$ cat config.mk
export PLATFORM = ihp-sg13g2
export DESIGN_NAME = bcd_display_scan_flat
export DESIGN_NICKNAME = d
export VERILOG_FILES = /design/src/rtl/bcd_display_scan_pkg.sv /design/src/rtl/bcd_display_scan_if.sv /design/src/rtl/bcd_display_scan_seg7.sv /design/src/rtl/bcd_display_scan.sv /design/src/flat_wrapper.sv
export SDC_FILE = /design/constraint.sdc
export NUM_CORES = 1
export LEC_CHECK = 0
export BUFFER_PORTS_ARGS = -buffer_cell sg13g2_buf_2
export CORE_UTILIZATION = 60
export DETAILED_ROUTE_END_ITERATION = 12
export GPL_ROUTABILITY_DRIVEN = 0
export PLACE_DENSITY = 0.84
export SLEW_MARGIN = 20
export SYNTH_ARGS = -nofsm -noshare
export SYNTH_HDL_FRONTEND = slang
export SYNTH_SLANG_ARGS = --single-unit
$ cat constraint.sdc
create_clock -name clk -period 2.1 [get_ports clk]
set_input_delay 0.21 -clock clk [delete_from_list [all_inputs] [get_ports clk]]
set_output_delay 0.21 -clock clk [all_outputs]
set_load 0.03 [all_outputs]
$ cat src/rtl/bcd_display_scan_pkg.sv
// Shared constants for the BCD display scanner: segment patterns (active-low, gfedcba),
// digit-slot index encoding and active-low one-hot anode patterns.
package bcd_disp_pkg;

    localparam logic [6:0] SEG_0     = 7'b1000000;
    localparam logic [6:0] SEG_1     = 7'b1111001;
    localparam logic [6:0] SEG_2     = 7'b0100100;
    localparam logic [6:0] SEG_3     = 7'b0110000;
    localparam logic [6:0] SEG_4     = 7'b0011001;
    localparam logic [6:0] SEG_5     = 7'b0010010;
    localparam logic [6:0] SEG_6     = 7'b0000010;
    localparam logic [6:0] SEG_7     = 7'b1111000;
    localparam logic [6:0] SEG_8     = 7'b0000000;
    localparam logic [6:0] SEG_9     = 7'b0010000;
    localparam logic [6:0] SEG_E     = 7'b0000110;
    localparam logic [6:0] SEG_BLANK = 7'b1111111;

    typedef enum logic [1:0] {
        DIG_UNITS    = 2'd0,
        DIG_TENS     = 2'd1,
        DIG_HUNDREDS = 2'd2
    } dig_idx_t;

    localparam logic [2:0] AN_UNITS    = 3'b110;
    localparam logic [2:0] AN_TENS     = 3'b101;
    localparam logic [2:0] AN_HUNDREDS = 3'b011;
    localparam logic [2:0] AN_OFF      = 3'b111;

    // A nibble that cannot be a decimal digit.
    function automatic logic nib_bad(input logic [3:0] nib);
        return (nib > 4'd9);
    endfunction

endpackage

$ cat src/rtl/bcd_display_scan_if.sv
// Valid/ready input channel carrying a 2-digit packed BCD sum plus the hundreds carry.
interface bcd_display_scan_if;
    logic [7:0] sum;
    logic       carry;
    logic       sum_valid;
    logic       sum_ready;

    modport master (output sum, output carry, output sum_valid, input sum_ready);
    modport slave  (input sum, input carry, input sum_valid, output sum_ready);
endinterface

$ cat src/rtl/bcd_display_scan_seg7.sv
// Combinational BCD to 7-segment decoder, active-low gfedcba; non-decimal codes show 'E'.
module bcd_to_seg7
    import bcd_disp_pkg::*;
(
    input  logic [3:0] i_bcd,
    output logic [6:0] o_seg
);

    always_comb begin
        o_seg = SEG_E;
        case (i_bcd)
            4'd0:    o_seg = SEG_0;
            4'd1:    o_seg = SEG_1;
            4'd2:    o_seg = SEG_2;
            4'd3:    o_seg = SEG_3;
            4'd4:    o_seg = SEG_4;
            4'd5:    o_seg = SEG_5;
            4'd6:    o_seg = SEG_6;
            4'd7:    o_seg = SEG_7;
            4'd8:    o_seg = SEG_8;
            4'd9:    o_seg = SEG_9;
            default: o_seg = SEG_E;
        endcase
    end

endmodule

$ cat src/rtl/bcd_display_scan.sv
// Three-digit multiplexed 7-segment scanner with a one-deep pending buffer that only
// updates the shown value on frame boundaries. Define BCD_DISP_LZB_EN for leading-zero blanking.
module bcd_display_scan
    import bcd_disp_pkg::*;
#(
    parameter int REFRESH_DIV = 50000
) (
    input  logic                     clk,
    input  logic                     rst,
    bcd_display_scan_if.slave        s_in,
    output logic [2:0]               an,
    output logic [6:0]               seg,
    output logic                     dp,
    output logic                     err
);

    localparam int              DIV_W    = (REFRESH_DIV > 1) ? $clog2(REFRESH_DIV) : 1;
    localparam logic [DIV_W-1:0] DIV_LAST = DIV_W'(REFRESH_DIV - 1);

    logic [DIV_W-1:0] r_div;
    dig_idx_t         r_idx;
    dig_idx_t         w_idx_next;
    logic             w_tick;
    logic             w_frame;
    logic             w_xfer;

    logic             r_pend_full;
    logic [8:0]       r_pend;
    logic [8:0]       r_disp;

    logic [2:0]       w_an_next;
    logic [3:0]       w_digit;
    logic [6:0]       w_seg_dec;
    logic [6:0]       w_seg_next;
    logic [1:0]       w_nib_bad;
    logic             w_err;

    logic [2:0]       r_an;
    logic [6:0]       r_seg;
    logic             r_dp;
    logic             r_err;

    assign w_tick  = (r_div == DIV_LAST);
    assign w_frame = w_tick && (r_idx == DIG_HUNDREDS);

    // Ready depends only on buffer state; it is also held low while reset is applied.
    assign s_in.sum_ready = !r_pend_full && !rst;
    assign w_xfer         = s_in.sum_valid && s_in.sum_ready;

    always_ff @(posedge clk) begin
        if (rst) begin
            r_div <= '0;
        end else if (w_tick) begin
            r_div <= '0;
        end else begin
            r_div <= r_div + 1'b1;
        end
    end

    always_ff @(posedge clk) begin
        if (rst) begin
            r_idx <= DIG_UNITS;
        end else begin
            r_idx <= w_idx_next;
        end
    end

    always_comb begin
        w_idx_next = r_idx;
        w_an_next  = AN_OFF;
        case (r_idx)
            DIG_UNITS: begin
                w_an_next = AN_UNITS;
                if (w_tick) w_idx_next = DIG_TENS;
            end
            DIG_TENS: begin
                w_an_next = AN_TENS;
                if (w_tick) w_idx_next = DIG_HUNDREDS;
            end
            DIG_HUNDREDS: begin
                w_an_next = AN_HUNDREDS;
                if (w_tick) w_idx_next = DIG_UNITS;
            end
            default: w_idx_next = DIG_UNITS;
        endcase
    end

    // A transfer can only happen with the buffer empty, so it never collides with the
    // boundary move; a value landing on a boundary waits for the next one.
    always_ff @(posedge clk) begin
        if (rst) begin
            r_pend_full <= 1'b0;
            r_pend      <= '0;
            r_disp      <= '0;
        end else begin
            if (w_frame && r_pend_full) begin
                r_disp      <= r_pend;
                r_pend_full <= 1'b0;
            end
            if (w_xfer) begin
                r_pend      <= {s_in.carry, s_in.sum};
                r_pend_full <= 1'b1;
            end
        end
    end

    always_comb begin
        w_digit = '0;
        case (r_idx)
            DIG_UNITS:    w_digit = r_disp[3:0];
            DIG_TENS:     w_digit = r_disp[7:4];
            DIG_HUNDREDS: w_digit = {3'b000, r_disp[8]};
            default:      w_digit = '0;
        endcase
    end

    bcd_to_seg7 u_seg7 (
        .i_bcd (w_digit),
        .o_seg (w_seg_dec)
    );

    generate
        for (genvar gi = 0; gi < 2; gi++) begin : g_nib_chk
            assign w_nib_bad[gi] = nib_bad(r_disp[gi*4 +: 4]);
        end
    endgenerate

    assign w_err = |w_nib_bad;

`ifdef BCD_DISP_LZB_EN
    logic w_blank;

    always_comb begin
        w_blank = 1'b0;
        case (r_idx)
            DIG_HUNDREDS: w_blank = !r_disp[8];
            DIG_TENS:     w_blank = !r_disp[8] && (r_disp[7:4] == 4'd0);
            default:      w_blank = 1'b0;
        endcase
    end

    assign w_seg_next = w_blank ? SEG_BLANK : w_seg_dec;
`else
    assign w_seg_next = w_seg_dec;
`endif

    always_ff @(posedge clk) begin
        if (rst) begin
            r_an  <= AN_OFF;
            r_seg <= SEG_BLANK;
            r_dp  <= 1'b1;
            r_err <= 1'b0;
        end else begin
            r_an  <= w_an_next;
            r_seg <= w_seg_next;
            r_err <= w_err;
            r_dp  <= !(w_err && (r_idx == DIG_UNITS));
        end
    end

    assign an  = r_an;
    assign seg = r_seg;
    assign dp  = r_dp;
    assign err = r_err;

endmodule

$ cat src/flat_wrapper.sv
// flat-port wrapper written by rule: the top's interface ports become plain ports
module bcd_display_scan_flat import bcd_disp_pkg::*;
#(
    parameter int REFRESH_DIV = 50000
)
  (clk, rst, an, seg, dp, err, s_in_sum, s_in_carry, s_in_sum_valid, s_in_sum_ready);
  bcd_display_scan_if s_in_i ();
  input  logic clk;
  input  logic rst;
  output logic [2:0] an;
  output logic [6:0] seg;
  output logic dp;
  output logic err;
  input wire logic [$bits(s_in_i.sum)-1:0] s_in_sum;
  input wire logic [$bits(s_in_i.carry)-1:0] s_in_carry;
  input wire logic [$bits(s_in_i.sum_valid)-1:0] s_in_sum_valid;
  output wire logic [$bits(s_in_i.sum_ready)-1:0] s_in_sum_ready;
  assign s_in_i.sum = s_in_sum;
  assign s_in_i.carry = s_in_carry;
  assign s_in_i.sum_valid = s_in_sum_valid;
  assign s_in_sum_ready = s_in_i.sum_ready;
  bcd_display_scan #(.REFRESH_DIV(REFRESH_DIV)) u_core (.clk(clk), .rst(rst), .s_in(s_in_i), .an(an), .seg(seg), .dp(dp), .err(err));
endmodule
==> results.cfg, run 1 <==
[outcome]
status = finished clean

[synthesis]
postSynthCellCount = 217
synth-seq-cells = 49
yosysTopAreaCell = dfrbpq_1
yosys-top-cells-area = dfrbpq_1 56%, mux2_1 10%, nor2b_1 4.0%
synth_warnings = 1
synth_cell_types = 30
synthesis.area_mm2 = 0.00428
ys_seq_area_frac = 0.561
synth_top_area_share = 0.561
syn_area_per_cell_um2 = 19.7

[cts]
cts_max_level = 3
clk_pin_slew_worst_paths_ns = 0.05
clock_latency_ns = 0.23
cts_buffers = 9
cts_tree = done
cts-root-buf = buf_4
clock_sinks = 49
ctsResizeCount = 0
post-cts-setup-buffers = 0
ctsLongestPathBuffers = 2
hold_buffers = 0

[power_and_ir_drop]
p_sw_frac = 0.148
p_int_mw = 1.47
combinationalPowerShare = 0.042
power_mw = 1.73
p_sw_mw = 0.256
powerDensity_mw_per_mm2 = 346
leakage_nw = 130
power_frac_seq = 0.741
clkPwrFrac = 0.217
vdd_drop_max_mv = 3.89

[floorplan]
die_area_mm2 = 0.0143
start_util = 0.642
die_w_um = 119
fp.coreArea_mm2 = 0.00667
nWellTaps = 0
rows = 21
die_h_um = 119
io_pins = 25

[place]
portBuffers = 24
dp_hpwl_um = 4640
dp_slack_ns = 0.627
placed_cells = 291

[timing]
tightest_slew_ns = 0.414
setup_violations = 0
fin_hold_ws_ns = 0.168
finClkSkew_ns = 0.00561
drv_slew = 0
hold_viol_final = 0
drv_fanout = 0
setup_ws_ns = 0.614
rsz0062_at_grt = false
fin_crit_ns = 1.49
max_clock_freq_mhz = 673
fin_tns_setup_ns = 0
fin_crit_sh = 0.707
slew_headroom = 0.835

[setup_path]
slowest_delay_ns = 0.28
cp.arrival_ns = 1.60
required_ns = 2.22
crit_slowest_cell = and4_1
crit_type = reg -> reg
worst-path-buf-inv = 1
rr_worst_depth = 5
r2r-end = u_core.r_disp[4]$_SDFFE_PP0P_
r2r_start = u_core.r_div[0]$_SDFF_PP0_
endpoint_kind = flip-flop
path_delay_family = simple AND/OR/NAND/NOR gates
path_cells = nand4_1 -> nor4_2 -> and4_1 -> buf_1 -> mux2_1
cp_max_fo = 7
r2r_slack_ns = 0.61
start_kind = flip-flop

[global_routing]
overflow = 0
grt_usage = 0.0639
grt_max_degree = 9
antenna_found_initial = 0
grt_pass1_vias = 1835
grt_pass1_wl_um = 10200

[drt]
num_vias = 1636
finalWirelength_um = 5980
drc_errors = 0
drtPass1Iterations = 4
antenna_left = 0
wire_per_inst_um = 19.5
first_iter_violations = 103
viasPerCell = 5.33

[finish]
fill_cells = 286
n_antenna_cell = 0
regArea_mm2 = 0.00240
area_delta_synth_final_pct = 16.5
fin_nets = 314
multi_input_area_mm2 = 0.00173
drive_gt1_frac = 0.143
final_cell_count_no_fill = 307

[worst_hold_path]
min_path_type = in -> reg
hold_start = s_in_carry
worst_hold_path.endpoint = u_core.r_pend[8]$_SDFFE_PP0P_
whs_path_depth = 2

[flow_run]
max_cap_violations = 0
-- cell families (layout without fill, tap and decap cells) --
logic type	after synthesis	after routing	share of synthesized area
AND/OR/NAND/NOR	92	92	0.204
flip-flops	49	49	0.561
multiplexers	24	24	0.102
AO/OA/AOI/OAI	19	19	0.0436
XOR/XNOR	16	16	0.0542
buffers and inverters	16	58	0.0343
other	1	49	0.00169
-- cell type report --
| class | count | area share |
|---|---|---|
| Clock inverter | 7 | 0.00764 |
| Tie cell | 49 | 0.0713 |
| Multi-Input combinational cell | 151 | 0.346 |
| Clock buffer | 9 | 0.0262 |
| Timing Repair Buffer | 36 | 0.0611 |
| Sequential cell | 49 | 0.481 |
| Inverter | 6 | 0.00655 |
-- flip-flops by register name, summed over array words and instances (netlist names) --
signal / cells
u_core.seg: 7
u_core.an: 3
u_core.r_disp: 9
u_core.err: 1
u_core.dp: 1
u_core.r_idx: 2
u_core.r_div: 16
u_core.r_pend: 9
u_core.r_pend_full: 1
-- power groups by stage --
stage	combinational (mW)	sequential (mW)	clock [mW]
CTS	0.0719	1.28	0.385
finish	0.0727	1.28	0.374
global route	0.0819	1.28	0.425
detailed placement	0.0716	1.30	0
global placement	0.0701	1.30	0
floorplan	0.0454	1.30	0
-- synthesized netlist by cell type (all sizes together) --
cell / instances
a21o: 3
a21oi: 4
a22oi: 2
and2: 2
and4: 2
buf: 10
dfrbpq: 49
inv: 6
mux2: 24
nand2: 13
nand2b: 3
nand3: 9
nand3b: 3
nand4: 6
nor2: 21
nor2b: 19
nor3: 3
nor4: 6
o21ai: 10
or2: 3
or4: 2
tiehi: 1
xnor2: 11
xor2: 5
-- worst max path at each step --
stage | startpoint | endpoint | slack (ns) | depth (start not counted)
after CTS | u_core.r_div[0]$_SDFF_PP0_ | u_core.r_div[9]$_SDFF_PP0_ | 0.62 | 5
after global placement | u_core.r_div[0]$_SDFF_PP0_ | u_core.r_disp[7]$_SDFFE_PP0P_ | 0.71 | 5
final | u_core.r_div[0]$_SDFF_PP0_ | u_core.r_disp[4]$_SDFFE_PP0P_ | 0.61 | 5
after detailed placement | u_core.r_div[0]$_SDFF_PP0_ | u_core.r_div[9]$_SDFF_PP0_ | 0.63 | 5
after global routing | u_core.r_div[0]$_SDFF_PP0_ | u_core.r_disp[3]$_SDFFE_PP0P_ | 0.46 | 5
after floorplan | u_core.r_div[0]$_SDFF_PP0_ | u_core.r_div[13]$_SDFF_PP0_ | 0.95 | 6
-- metal layers --
| metal | wire [um] | vias up | track usage |
|---|---|---|---|
| Metal4 | 105 | 0 | 0 |
| Metal3 | 2670 | 22 | 0.0980 |
| Metal1 | - | 905 | - |
| Metal5 | 0 | - | 0 |
| Metal2 | 3200 | 709 | 0.166 |
-- through the flow --
stage / utilization / instance area (um2)
after floorplan: - / 4630
after global placement: 0.723 / 4820
after detailed placement: 0.723 / 4820
after CTS: 0.748 / 4990
after global routing: 0.748 / 4990
final: 0.748 / 4990
-- layout by cell type (no fill, tap or decap), types with 4 or more instances in the layout --
master,Yosys,final
nor4_1,5,5
nand3_1,9,9
nor2_2,9,9
inv_1,6,13
nand4_1,6,6
nor2b_1,19,19
buf_4,1,9
mux2_1,24,24
nand2_1,13,13
xor2_1,5,5
buf_2,1,24
a21oi_1,4,4
tiehi,1,49
o21ai_1,10,10
dfrbpq_1,49,49
buf_1,6,12
xnor2_1,11,11
nor2_1,12,12
(Power assumes the default switching activity.)
==> inputs of run 2 (changes only) <==
- CORE_UTILIZATION: 60 -> 52
- PLACE_DENSITY: 0.84 -> 0.77
- clock period: 2.1 -> 1.3 ns (I/O delays scaled with it)
==> results.cfg, run 2 (synthesized netlist as in run 1, its figures left out) <==
[outcome]
status = finished clean

[place]
placed_cells = 298
portBuffers = 24
dp_hpwl_um = 4690
placed_area_mm2 = 0.00489
dp_slack_ns = 0.0514

[floorplan]
rows = 23
die_area_mm2 = 0.0158
io_pins = 25
die_w_um = 126
start_util = 0.546
die_h_um = 126
fp.coreArea_mm2 = 0.00785
nWellTaps = 0

[timing]
tightest_slew_ns = 0.238
finClkSkew_ns = 0.00405
drv_slew = 0
fin_crit_sh = 0.941
fin_crit_ns = 1.22
hold_viol_final = 0
setup_violations = 0
setup_ws_ns = 0.0762
drv_fanout = 0
slew_headroom = 0.905
max_clock_freq_mhz = 817

[global_routing]
overflow = 0
antenna_found_initial = 0
grt_pass1_vias = 1697
grt_max_degree = 9
grt_usage = 0.0566
grt_pass1_wl_um = 9920

[cts]
clk_pin_slew_worst_paths_ns = 0.05
cts_tree = done
cts_max_level = 3
hold_buffers = 0
ctsLongestPathBuffers = 2
clock_latency_ns = 0.23
clock_sinks = 49
cts_buffers = 9
cts-root-buf = buf_4

[finish]
n_antenna_cell = 0
regMostFlops = u_core.r_div
final_cell_mix = 49 x tiehi, 48 x dfrbpq_1, 24 x mux2_1, 24 x buf_2, 21 x buf_1
final_core_util = 0.649
final_cell_count_no_fill = 317
top_regs = u_core.r_div: 16 flops, u_core.r_disp: 9 flops, u_core.r_pend: 9 flops
area_delta_synth_final_pct = 18.9
largest_reg_flops = 16
drive_gt1_frac = 0.151
fill_cells = 393
design_area_mm2 = 0.00509
fin_nets = 324
final_common_cell = tiehi

[flow_run]
max_cap_violations = 0

[drt]
finalWirelength_um = 6040
drtPass1Iterations = 4
drc_errors = 0
num_vias = 1637
first_iter_violations = 55
antenna_left = 0
viasPerCell = 5.16
wire_per_inst_um = 19.1

[setup_path]
crit_type = reg -> reg
rr_worst_depth = 5
endpoint_kind = flip-flop
cp_max_fo = 6
required_ns = 1.41
start_kind = flip-flop
cp.arrival_ns = 1.34

[worst_hold_path]
min_path_type = in -> reg
whs_path_depth = 2

[power_and_ir_drop]
powerDensity_mw_per_mm2 = 546
vdd_drop_max_mv = 6.20
leakage_nw = 194
run 2: final timing paths:
check	slack [ns]	start	endpoint
setup / recovery	0.08	u_core.r_div[8]$_SDFF_PP0_	u_core.r_div[8]$_SDFF_PP0_
hold / removal	0.08	rst	u_core.r_idx[1]$_SDFFE_PP0P_
setup reg to reg	0.08	u_core.r_div[8]$_SDFF_PP0_	u_core.r_div[8]$_SDFF_PP0_
hold reg to reg	0.33	u_core.r_pend_full$_SDFFE_PP0P_	u_core.r_pend_full$_SDFFE_PP0P_
run 2: report_power, final:
group	switching, mW	internal, mW
registers	0.0107	2.06
logic	0.0704	0.0497
clock network	0.322	0.271
run 2: worst max-delay path, cell delays in order (launching register included):
cell	delay, ns
dfrbpq_1	0.23
nand2_1	0.14
or4_2	0.28
o21ai_1	0.17
buf_1	0.22
nor2_2	0.08
run 2: metal layers:
layer	vias up	global-route usage	wire length, um
Metal4	2	0	75
Metal2	685	0.156	3430
Metal3	21	0.0800	2520
Metal5	-	0	6
Metal1	929	-	-
run 2: final cells by class:
class	count	area, um2	share of cell area
Timing Repair Buffer	46	394	0.0773
Sequential cell	49	2400	0.472
Clock inverter	7	38.1	0.00748
Tie cell	49	356	0.0698
Inverter	6	32.7	0.00641
Clock buffer	9	131	0.0257
Multi-Input combinational cell	151	1740	0.342
run 2: what timing repair did:
action / in CTS / in global routing
setup buffers: 0 / 3
resized for setup: 0 / 3
endpoints found under the setup margin: 0 / 20
run 2: through the flow:
step	setup TNS [ns]	hold slack [ns]	total power, mW
6_report	0	0.0814	2.78
5_1_grt	-0.00179	0.0574	2.88
4_1_cts	0	0.0714	2.80
3_5_place_dp	0	0.313	2.21
3_3_place_gp	0	0.311	2.21
2_1_floorplan	0	0.261	2.18
